===== src/rtl/gardner_ted_loop.sv =====
// Gardner timing-error detector on a 2-samples/symbol stream, with optional PI loop filter.
// Optional feature macro: GARDNER_LOOP_FILTER_EN (PI filter driving ctrl_valid/ctrl_out).
module gardner_ted_loop #(
  parameter int ERR_SHIFT = 15,
  parameter int KP_SHIFT  = 2,
  parameter int KI_SHIFT  = 6
) (
  input  logic               clk,
  input  logic               reset,
  input  logic               in_valid,
  input  logic signed [15:0] in_data,
  input  logic               sync_clr,
  output logic               sym_valid,
  output logic signed [15:0] sym_out,
  output logic               err_valid,
  output logic signed [15:0] err_out,
  output logic               ctrl_valid,
  output logic signed [15:0] ctrl_out
);

  function automatic logic signed [15:0] sat16_33(input logic signed [32:0] x);
    if (x > 33'sd32767)       return 16'sh7fff;
    else if (x < -33'sd32768) return 16'sh8000;
    else                      return x[15:0];
  endfunction

  function automatic logic signed [15:0] sat16_18(input logic signed [17:0] x);
    if (x > 18'sd32767)       return 16'sh7fff;
    else if (x < -18'sd32768) return 16'sh8000;
    else                      return x[15:0];
  endfunction

  logic               r_ph;
  logic signed [15:0] r_mid;
  logic signed [15:0] r_prev_sym;
  logic               r_vld_p1;
  logic signed [15:0] r_sym_p1;
  logic signed [15:0] r_err_p1;

  logic signed [16:0] w_diff_p0;
  logic signed [32:0] w_mid_ext_p0;
  logic signed [32:0] w_diff_ext_p0;
  logic signed [32:0] w_prod_p0;
  logic signed [32:0] w_shift_p0;
  logic signed [15:0] w_err_p0;
  logic               w_sym_take_p0;

  // Stage p0: error term for the incoming symbol sample
  assign w_diff_p0     = $signed({r_prev_sym[15], r_prev_sym}) - $signed({in_data[15], in_data});
  assign w_mid_ext_p0  = $signed({{17{r_mid[15]}}, r_mid});
  assign w_diff_ext_p0 = $signed({{16{w_diff_p0[16]}}, w_diff_p0});
  assign w_prod_p0     = w_mid_ext_p0 * w_diff_ext_p0;
  assign w_shift_p0    = w_prod_p0 >>> ERR_SHIFT;
  assign w_err_p0      = sat16_33(w_shift_p0);
  // sync_clr on an accepted sample forces it to be taken as a mid-sample
  assign w_sym_take_p0 = in_valid && r_ph && !sync_clr;

  always_ff @(posedge clk) begin
    if (reset) begin
      r_ph       <= 1'b0;
      r_mid      <= '0;
      r_prev_sym <= '0;
      r_vld_p1   <= 1'b0;
      r_sym_p1   <= '0;
      r_err_p1   <= '0;
    end else begin
      r_vld_p1 <= 1'b0;
      if (in_valid) begin
        if (w_sym_take_p0) begin
          r_err_p1   <= w_err_p0;
          r_sym_p1   <= in_data;
          r_vld_p1   <= 1'b1;
          r_prev_sym <= in_data;
          r_ph       <= 1'b0;
        end else begin
          r_mid <= in_data;
          r_ph  <= 1'b1;
        end
      end else if (sync_clr) begin
        r_ph <= 1'b0;
      end
    end
  end

  // Stage p1: registered TED outputs
  assign sym_valid = r_vld_p1;
  assign err_valid = r_vld_p1;
  assign sym_out   = r_sym_p1;
  assign err_out   = r_err_p1;

`ifdef GARDNER_LOOP_FILTER_EN
  logic signed [15:0] r_integ;
  logic               r_vld_p2;
  logic signed [15:0] r_ctrl_p2;

  logic signed [17:0] w_err_ext_p1;
  logic signed [17:0] w_integ_sum_p1;
  logic signed [15:0] w_integ_next_p1;
  logic signed [17:0] w_ctrl_sum_p1;

  assign w_err_ext_p1    = $signed({{2{r_err_p1[15]}}, r_err_p1});
  assign w_integ_sum_p1  = $signed({{2{r_integ[15]}}, r_integ}) + (w_err_ext_p1 >>> KI_SHIFT);
  assign w_integ_next_p1 = sat16_18(w_integ_sum_p1);
  // Proportional path adds to the already-updated integrator
  assign w_ctrl_sum_p1   = (w_err_ext_p1 >>> KP_SHIFT)
                         + $signed({{2{w_integ_next_p1[15]}}, w_integ_next_p1});

  always_ff @(posedge clk) begin
    if (reset) begin
      r_integ   <= '0;
      r_vld_p2  <= 1'b0;
      r_ctrl_p2 <= '0;
    end else begin
      r_vld_p2 <= r_vld_p1;
      if (r_vld_p1) begin
        r_integ   <= w_integ_next_p1;
        r_ctrl_p2 <= sat16_18(w_ctrl_sum_p1);
      end
    end
  end

  // Stage p2: loop-filter output
  assign ctrl_valid = r_vld_p2;
  assign ctrl_out   = r_ctrl_p2;
`else
  assign ctrl_valid = 1'b0;
  assign ctrl_out   = '0;
`endif

endmodule


===== config.mk =====
export PLATFORM = ihp-sg13g2
export DESIGN_NAME = gardner_ted_loop
export DESIGN_NICKNAME = d
export VERILOG_FILES = /design/src/rtl/gardner_ted_loop.sv
export SDC_FILE = /design/constraint.sdc
export NUM_CORES = 1
export LEC_CHECK = 0
export ABC_AREA = 1
export BUFFER_PORTS_ARGS = -buffer_cell sg13g2_buf_2
export CAP_MARGIN = 15
export CELL_PAD_IN_SITES_DETAIL_PLACEMENT = 1
export CELL_PAD_IN_SITES_GLOBAL_PLACEMENT = 2
export CORE_ASPECT_RATIO = 1.25
export CORE_MARGIN = 25
export CORE_UTILIZATION = 39
export CTS_BUF_LIST = sg13g2_buf_8
export DETAILED_ROUTE_END_ITERATION = 10
export PLACE_DENSITY_LB_ADDON = 0.1
export SLEW_MARGIN = 10
export SYNTH_ARGS = -nofsm -noshare
export SYNTH_HDL_FRONTEND = slang
export SYNTH_SLANG_ARGS = --single-unit

===== constraint.sdc =====
create_clock -name clk -period 6.3 [get_ports clk]
set_clock_uncertainty 0.2 [all_clocks]
set_input_delay 0.945 -clock clk [delete_from_list [all_inputs] [get_ports clk]]
set_output_delay 0.945 -clock clk [all_outputs]
set_load 0.005 [all_outputs]

==> metrics.md, run 1 <==
| Metric | Value |
|---|---|
| Port Buffers | 53 |
| Crit. End Element | register |
| Most common flop cell mapped by yosys | dfrbpq_1 |
| Initial core utilization | 0.3963 |
| Max-Cap Viols | 0 |
| Tapcell Cnt | 0 |
| Tightest Hold Check Type | reg2reg |
| Remaining Overflow, GRT | 0 |
| Fin area | 28980 um^2 |
| Clock period minus worst slack | 5990 ps |
| WP data arrival | 5860 ps |
| CTS Buffer Depth | 2 |
| Post-Place Worst Slack | -140.1 ps |
| Core region area | 66600 um^2 |
| Unique masters post-synth | 37 |
| Most frequent cells in the layout | 393 x nand2_1, 274 x nor2_1, 264 x xor2_1 |
| Ys Warns | 1 |
| Sequential share of the synthesized area | 0.09281 |
| Final GP Congestion | 0.4838 |
| Post-CTS Hold Fix Bufs | 0 |
| Hpwl dp | 55820 um |
| Pwr Density | 181.7 nW/um^2 |
| Routed Antenna Nets | 0 |
| CTS Sinks | 50 |
| Relative slew slack | 0.7864 |
| Mean post-synth cell area | 10.47 um^2 |
| Area growth, synth to finish | 9.810% |
| CTS tree | done |
| Worst skew pair latency | 200 ps |
| Share of cells above drive strength 1 | 0.1248 |
| Pin count of the biggest net entering global routing | 9 |
| Worst path required time | 6170 ps |
| Initial antenna violation count | 0 |
| Vias in the first global route | 15257 |
| Final setup viols | 0 |
| Min Hold Slack | 98.03 ps |
| CP max stage cell | xor2_1 |
| N_diodes | 0 |
| Vias | 15144 |
| Worst slew pin tran | 535.5 ps |
| Pins Over Slew Limit | 0 |
| Chip height | 340.8 um |
| First-pass GRT wire length | 100700 um |
| Die X | ~280 um |
| Final wirelength | 66640 um |
| Max incr delay on CP | 190 ps |
| Status | finished clean |
| Drt wl/cell | 23.56 um |
| Nets@finish | 2844 |
| Utilization after layout | 0.4351 |
| Syn Std Cell Area | 26390 um^2 |
| FF+latch count, synth | 50 |
| Crit share post-route | 0.9508 |
| DR iter-0 viols | 641 |
| Hold Fails Final Rpt | 0 |
| Vias per cell | 5.355 |
| Leak | 2156 nW |
| Gr usage total | 0.08732 |
| Max-fanout violation count | 0 |
| CP Class | in2reg |
| Worst vdd ir | 0.01765 V |
| Clock H-tree levels | 3 |
| Drt pass-1 iters | 4 |
| Startpoint types | input pin |
| Reg clk slew, reported paths | 40 ps |
| CP most frequent cell | nand2_2 |
| I/O pins | 71 |
| DRC | 0 |
| Commonest non-fill, non-tap cell in the layout | nand2_1 |
| FMAX | 0.1669 GHz |
| DP Area | 26740 um^2 |
| Fin worst setup slack | 310.2 ps |
| Cells after Synth | 2520 |
| Layout fillers | 5465 |
| Die ar. | 96350 um^2 |
| Critical path peak fanout | 7 |
| CTS Buf Count | 9 |
| Clock Tree Root | buf_8 |
| Row cnt | 76 |
-- state kept, by name, summed over array words and instances (netlist names) --
name       flops
r_ph           1
err_out       16
r_mid         16
sym_out       16
err_valid      1
-- final cells by class --
cell class	instances	area, um^2	share of cell area
sequential	50	2449	0.08452
timing repair buffer	335	2905	0.1002
clock inverter	6	32.66	0.001127
tie	67	486.3	0.01678
clock buffer	9	212.3	0.007325
inverter	251	1457	0.05027
multi-input combinational	2110	21440	0.7397
-- Yosys cell counts (3+ instances only) --
| library cell | n | area, um^2 |
|---|---|---|
| buf_16 | 4 | 181.4 |
| buf_2 | 9 | 81.65 |
| nor2b_1 | 58 | 526.2 |
| inv_1 | 232 | 1263 |
| nor2b_2 | 4 | 50.80 |
| inv_4 | 7 | 76.20 |
| buf_1 | 59 | 428.2 |
| xnor2_1 | 226 | 3280 |
| a21oi_1 | 153 | 1388 |
| buf_4 | 9 | 130.6 |
| xor2_1 | 264 | 3832 |
| inv_2 | 11 | 79.83 |
| buf_8 | 25 | 589.7 |
| nor2_1 | 293 | 2126 |
| nand3b_1 | 8 | 101.6 |
| o21ai_1 | 84 | 762.0 |
| a22oi_1 | 10 | 108.5 |
| nand3_1 | 170 | 1542 |
| nand2_2 | 100 | 1089 |
| or2_1 | 5 | 45.36 |
| a21o_1 | 78 | 990.7 |
| a21oi_2 | 3 | 43.55 |
| nor2_2 | 21 | 228.6 |
| dfrbpq_1 | 50 | 2449 |
| and2_1 | 100 | 907.2 |
| nor3_1 | 7 | 63.50 |
| nand2b_1 | 69 | 626.0 |
| nand2_1 | 449 | 3259 |
-- critical path: cells and delay by family --
kind / cells / cell delay, ps
compound gates: 2 / 210
buf+inv: 8 / 680
simple gates: 42 / 2610
xor+xnor: 9 / 1410
-- worst paths after layout --
path	slack [ps]	cells after the start	endpoint	startpoint
setup / recovery	310	61	err_out[14]	in_data[1]
hold / removal	100	2	err_out[2]	err_out[2]
setup reg to reg	910	59	err_out[14]	sym_out[0]
hold reg to reg	100	2	err_out[2]	err_out[2]
-- kinds of logic (layout without fill, tap and decap cells) --
logic type             count (synthesis)  count (layout)  share of synthesized area
buffers and inverters                358             601                     0.1085
XOR/XNOR                             490             490                     0.2695
AO/OA/AOI/OAI                        328             328                     0.1248
other                                  2              67                  0.0005500
flip-flops                            50              50                    0.09281
AND/OR/NAND/NOR                     1292            1292                     0.4039
-- where the power goes --
group / switching [W] / internal (W)
Sequential: 0.0000235 / 0.000493
Clock: 0.000101 / 0.000108
Combinational: 0.00257 / 0.00196
-- routing by layer --
| metal | track usage | wire length, um | share of wire |
|---|---|---|---|
| Metal4 | 0.001323 | 1627 | 0.024 |
| Metal3 | 0.1238 | 24920 | 0.37 |
| Metal2 | 0.2360 | 40060 | 0.60 |
| Metal5 | 0 | 22 | 0.00033 |
-- what timing repair did --
item	4_1_cts	5_1_grt
hold endpoints to repair	0	0
setup endpoints to repair	0	16
setup buffers	0	177
gates resized for setup	0	131
-- through the flow --
stage	TNS, ps	cells	total power (W)
floorplan	0	2585	0.003985
global placement	0	2636	0.004539
detailed placement	-1861	2636	0.004670
CTS	0	2651	0.004901
global route	-1521	2828	0.005851
finish	0	2828	0.005266
Power figures use the tool's default switching activity.
==> inputs of run 2 (changes only) <==
--- a/config.mk
+++ b/config.mk
@@ -12,7 +12,7 @@
 export CELL_PAD_IN_SITES_GLOBAL_PLACEMENT = 2
 export CORE_ASPECT_RATIO = 1.25
 export CORE_MARGIN = 25
-export CORE_UTILIZATION = 39
+export CORE_UTILIZATION = 35
 export CTS_BUF_LIST = sg13g2_buf_8
 export DETAILED_ROUTE_END_ITERATION = 10
 export PLACE_DENSITY_LB_ADDON = 0.1
==> constraint.sdc (replaced) <==
create_clock -name clk -period 5.3 [get_ports clk]
set_clock_uncertainty 0.2 [all_clocks]
set_input_delay 0.795 -clock clk [delete_from_list [all_inputs] [get_ports clk]]
set_output_delay 0.795 -clock clk [all_outputs]
set_load 0.005 [all_outputs]
==> run 2 against run 1 <==
Against the previous run: the run now ends with setup timing unresolved; power is 43% higher; sequential power is 18% higher; die area up 9.5%; cell area grew 23%; first-iteration DRC count grew 41%; clock power rose by 23%; largest cell class unchanged.
==> metrics.md, run 2 (synthesis gave the netlist of run 1 again) <==
| Metric | Value |
|---|---|
| I/O pins | 71 |
| N_diodes | 0 |
| Max incr delay on CP | ~190 ps |
| Reg clk slew, reported paths | 30 ps |
| Crit. End Element | register |
| Final setup viols | 16 |
| Reg2Reg Depth | 59 |
| Pins Over Slew Limit | 0 |
| Fin area | 35740 um^2 |
| Nets@finish | 3742 |
| Sw Share | 0.4872 |
| Hold Fails Final Rpt | 0 |
| Area growth, synth to finish | 35.42% |
| Hold EP | err_out[2] |
| Vias in the first global route | 18789 |
| Clock period minus worst slack | 5787 ps |
| Final GP Congestion | 0.4819 |
| Filler-free cell count of the finished design | 3726 |
| Wl on Metal2 | just under 50000 um |
| CTS tree | done |
| Post-CTS Hold Fix Bufs | 0 |
| Commonest non-fill, non-tap cell in the layout | buf_1 |
| Share of cells above drive strength 1 | 0.1001 |
| Clock Tree Root | buf_8 |
| Crit share post-route | 1.092 |
| WP data arrival | 5660 ps |
| Metal3 Use GR | 0.1293 |
| Port Buffers | 53 |
| Clock Power Share | 0.035 |
| Max-fanout violation count | 0 |
| CTS Buf Count | 9 |
| Tapcell Cnt | 0 |
| FF-to-FF setup slack | -90 ps |
| Worst vdd ir | 0.01311 V |
| Cell internal pwr | 0.003852 W |
| Vias per cell | approximately 5.0 |
| Pin count of the biggest net entering global routing | 9 |
| Routed Antenna Nets | 0 |
| Gr usage total | 0.09814 |
| CP most frequent cell | nand2_2 |
| Remaining Overflow, GRT | 0 |
| Capturing point of the worst reg2reg path | err_out[0] |
| Drt pass-1 iters | 5 |
| DRC | 0 |
| Reg power frac | 0.081 |
| Worst skew pair latency | 200 ps |
| Vias | 18708 |
| Placed Cells | 3506 |
| Metal4 Use GR | 0.002306 |
| Hpwl dp | 67320 um |
| Utilization after layout | 0.4828 |
| Initial core utilization | 0.3565 |
| Worst slew pin tran | ~550 ps |
| Die X | approximately 300 um |
| DR iter-0 viols | 904 |
| DP Area | 33460 um^2 |
| Startpoint types | input pin |
| Setup TNS | -7429 ps |
| CTS Sinks | 50 |
| RR Startpoint | sym_out[0] |
| Violated checks | setup timing |
| Die ar. | 105500 um^2 |
| Status | finished with violations |
| Tightest Hold Check Type | reg2reg |
| Pwr Density | 210.3 nW/um^2 |
| NetSw | 0.003661 W |
| FMAX | around 0.17 GHz |
| CTS Buffer Depth | 2 |
| First-pass GRT wire length | 124900 um |
| Drt wl/cell | 21.34 um |
| Critical path peak fanout | 6 |
| Hold_sp | err_out[2] |
| Clock H-tree levels | 3 |
| Initial antenna violation count | 0 |
| Layout fillers | 6299 |
| RSZ-0062 raised after global routing | true |
| CP Class | in2reg |
| Leak | between 2000 and 2500 nW |
| Relative slew slack | 0.7787 |
| Metal2 Use GR | 0.2776 |
| Max-Cap Viols | 0 |
| Final wirelength | roughly 80000 um |
| Cells on Worst Hold Path | 2 |
| CP max stage cell | xor2_1 |
| Routed wl Metal3 | 28480 um |
| Worst path required time | between 5000 and 6000 ps |
| Chip height | 357.0 um |
| Busiest grt layer | Metal2 |
| Fin worst setup slack | -486.9 ps |
| Most frequent cells in the layout | 1116 x buf_1, 399 x nand2_1, 268 x nor2_1 |
| Combinational fraction of design power | 0.884 |
| Row cnt | 80 |
| Core region area | 74030 um^2 |
| Metal4 wire length | 2565 um |
| Overall Power | 0.007515 W |
[run 2: worst max path at each step]
stage / from / to / cells after the start
2_1_floorplan: in_data[0] / err_out[0] / 55
3_3_place_gp: in_data[0] / err_out[14] / 65
3_5_place_dp: in_data[0] / err_out[12] / 67
4_1_cts: in_data[0] / err_out[0] / 63
5_1_grt: in_data[1] / err_out[14] / 61
6_report: in_data[1] / err_out[0] / 61
[run 2: repair_timing]
action,in CTS,in global routing
resized for setup,76,35
pin swaps,96,80
setup buffers,169,39
setup endpoints to repair,16,16
[run 2: metrics by stage]
stage | hold WS (ps) | worst slack [ps]
finish | 95.07 | -486.9
global route | 111.8 | -1007
CTS | 100.7 | -367.8
detailed placement | 91.63 | -961.8
global placement | 90.00 | -603.8
floorplan | 78.03 | -62.00
[run 2: final cells by class]
| class | count | area, um^2 | area share |
|---|---|---|---|
| timing repair buffer | 1233 | 9671 | 0.2706 |
| tie | 67 | 486.3 | 0.01361 |
| sequential | 50 | 2449 | 0.06853 |
| inverter | 251 | 1455 | 0.04071 |
| multi-input combinational | 2110 | 21430 | 0.5997 |
| clock inverter | 6 | 32.66 | 0.0009138 |
| clock buffer | 9 | 212.3 | 0.005940 |
[run 2: power by group through the flow]
stage          Combinational [W]  Clock, W  Sequential, W
6_report                 0.00664  0.000260       0.000611
5_1_grt                  0.00742  0.000280       0.000616
4_1_cts                  0.00655  0.000269       0.000612
3_5_place_dp             0.00611         0       0.000618
3_3_place_gp             0.00584         0       0.000616
2_1_floorplan            0.00414         0       0.000606
[run 2: per-layer routing]
| layer | vias up | share of wire |
|---|---|---|
| Metal2 | 8154 | 0.61 |
| Metal4 | 5 | 0.032 |
| Metal1 | 10199 | - |
| Metal3 | 350 | 0.36 |
| Metal5 | - | 0.00016 |
[run 2: critical path: cells and delay by family]
kind                      cells  cell delay, ps
AOI/OAI and AO/OA             3             320
xor gates and xnor gates      6             960
buffers and inverters        13            1020
and+or+nand+nor              39            2560
==> inputs of run 3 (changes only) <==
--- a/config.mk
+++ b/config.mk
@@ -10,7 +10,7 @@
 export CAP_MARGIN = 15
 export CELL_PAD_IN_SITES_DETAIL_PLACEMENT = 1
 export CELL_PAD_IN_SITES_GLOBAL_PLACEMENT = 2
-export CORE_ASPECT_RATIO = 1.25
+export CORE_ASPECT_RATIO = 1.75
 export CORE_MARGIN = 25
 export CORE_UTILIZATION = 35
 export CTS_BUF_LIST = sg13g2_buf_8
==> constraint.sdc (replaced) <==
create_clock -name clk -period 5.3 [get_ports clk]
set_clock_uncertainty 0.2 [all_clocks]
set_input_delay 0.265 -clock clk [delete_from_list [all_inputs] [get_ports clk]]
set_output_delay 0.265 -clock clk [all_outputs]
set_load 0.005 [all_outputs]
==> run 3 against run 2 <==
Against the previous run: maximum frequency grew 10%; highest routed layer is now Metal4; die area rose by 0.86%; the run now ends clean; core utilization is 7.8 points lower; flip-flop and latch count unchanged; non-clock buffer count down 754; power shrank 11%; combinational power is 13% lower; via count is 15% lower; critical path type is now reg2reg; global-route usage decreased by 0.99 points; routed wire length is 9.5% lower.
==> metrics.md, run 3 (synthesis gave the netlist of run 1 again) <==
| Metric | Value |
|---|---|
| Status | finished clean |
| Hold Fails Final Rpt | 0 |
| Crit. End Element | register |
| Drt wl/cell | about 24 um |
| CP Class | reg2reg |
| Row cnt | 95 |
| Clock Tree Root | buf_8 |
| CP most frequent cell | buf_1 |
| Placed Cells | 2836 |
| Vias per cell | 5.361 |
| Nets@finish | 2988 |
| Vias | approximately 16000 |
| Final wirelength | 72000 um |
| Drt pass-1 iters | 5 |
| Core region area | 74290 um^2 |
| Worst setup path startpoint | sym_out[0] |
| CTS Buf Count | 9 |
| CP max stage cell | dfrbpq_2 |
| Metal4 wire length | 2098 um |
| WP data arrival | 5140 ps |
| Remaining Overflow, GRT | 0 |
| Commonest non-fill, non-tap cell in the layout | nand2_1 |
| Worst slew pin tran | approximately 650 ps |
| Vias in the first global route | 15859 |
| Worst path required time | 5190 ps |
| Wl on Metal2 | 46930 um |
| Area growth, synth to finish | 13.93% |
| Pin count of the biggest net entering global routing | 9 |
| Hold_sp | in_data[12] |
| First-pass GRT wire length | 108800 um |
| Max-Cap Viols | 0 |
| CTS Sinks | 50 |
| Worst vdd ir | 0.01989 V |
| Max incr delay on CP | 190 ps |
| Pwr Density | 222.1 nW/um^2 |
| Clock H-tree levels | 3 |
| Most frequent cells in the layout | 401 x nand2_1, 367 x buf_1, 281 x nor2_1 |
| Leak | 2565 nW |
| FMAX | 0.1903 GHz |
| Startpoint types | register |
| Port Buffers | 53 |
| Pins Over Slew Limit | 0 |
| Critical path peak fanout | 7 |
| CTS tree | done |
| DR iter-0 viols | about 750 |
| CTS Buffer Depth | 2 |
| Overall Power | 0.006678 W |
| Fin area | 30070 um^2 |
| Worst skew pair latency | 220 ps |
| Highest routed layer | Metal4 |
| Chip height | 413.3 um |
| Reg clk slew, reported paths | 40 ps |
| Gr usage total | 0.08825 |
| Final setup viols | 0 |
| Layout fillers | 6092 |
| Initial antenna violation count | 0 |
| Routed Antenna Nets | 0 |
| Final GP Congestion | 0.4710 |
| Share of cells above drive strength 1 | 0.1188 |
| Initial core utilization | 0.3553 |
| Die ar. | 106400 um^2 |
| I/O pins | 71 |
| Max-fanout violation count | 0 |
| Tapcell Cnt | 0 |
| Filler-free cell count of the finished design | 2972 |
| Crit share post-route | 0.9914 |
| Die X | roughly 260 um |
| RR Startpoint | sym_out[0] |
| Utilization after layout | 0.4047 |
| Tightest Hold Check Type | in2reg |
| DRC | 0 |
| Clock period minus worst slack | roughly 5300 ps |
| Hpwl dp | 61370 um |
| Routed wl Metal3 | 22980 um |
| RSZ-0062 raised after global routing | true |
| DP Area | 28450 um^2 |
| N_diodes | 0 |
| Relative slew slack | 0.7412 |
## run 3: final timing paths
path	endpoint	slack (ps)	cells after the start
setup / recovery	err_out[0]	50	63
hold / removal	sym_out[12]	60	3
setup reg to reg	err_out[0]	50	63
hold reg to reg	err_out[2]	90	2
## run 3: critical path, delay by kind of cell (launching register included)
kind / cells / cell delay, ps
buf+inv: 29 / 2000
compound gates: 3 / 330
flops: 1 / 190
xor+xnor: 2 / 290
simple gates: 29 / 2110
## run 3: layout make-up
| cell class | count | area, um^2 | share of cell area |
|---|---|---|---|
| Multi-Input combinational cell | 2110 | 21380 | 0.7111 |
| Timing Repair Buffer | 479 | 4057 | 0.1349 |
| Sequential cell | 50 | 2453 | 0.08158 |
| Inverter | 251 | 1446 | 0.04809 |
| Tie cell | 67 | 486.3 | 0.01617 |
| Clock buffer | 9 | 212.3 | 0.007060 |
| Clock inverter | 6 | 32.66 | 0.001086 |
## run 3: stage by stage
stage	hold WS, ps	setup TNS [ps]	setup slack (ps)
final	58.74	0	45.38
after global routing	24.23	-7035	-527.0
after CTS	14.11	0	0.5467
after detailed placement	90.19	-3726	-281.9
after global placement	84.92	-1360	-116.7
after floorplan	78.03	0	395.1
## run 3: timing repair
item,in CTS,in global routing
pin swaps,14,119
hold endpoints to repair,1,0
hold buffers,1,0
setup endpoints to repair,15,16
gates resized for setup,15,86
setup buffers,18,103
## run 3: power by group
part | switching, W | internal (W)
clock | 0.000145 | 0.000129
sequential | 0.0000226 | 0.000585
combinational | 0.00321 | 0.00258
total | 0.00338 | 0.00330
## run 3: routing by layer
| metal | vias up | GRT usage |
|---|---|---|
| Metal1 | 8668 | - |
| Metal2 | 7032 | 0.2649 |
| Metal3 | 232 | 0.1028 |
| Metal4 | 0 | 0.001691 |
| Metal5 | - | 0 |
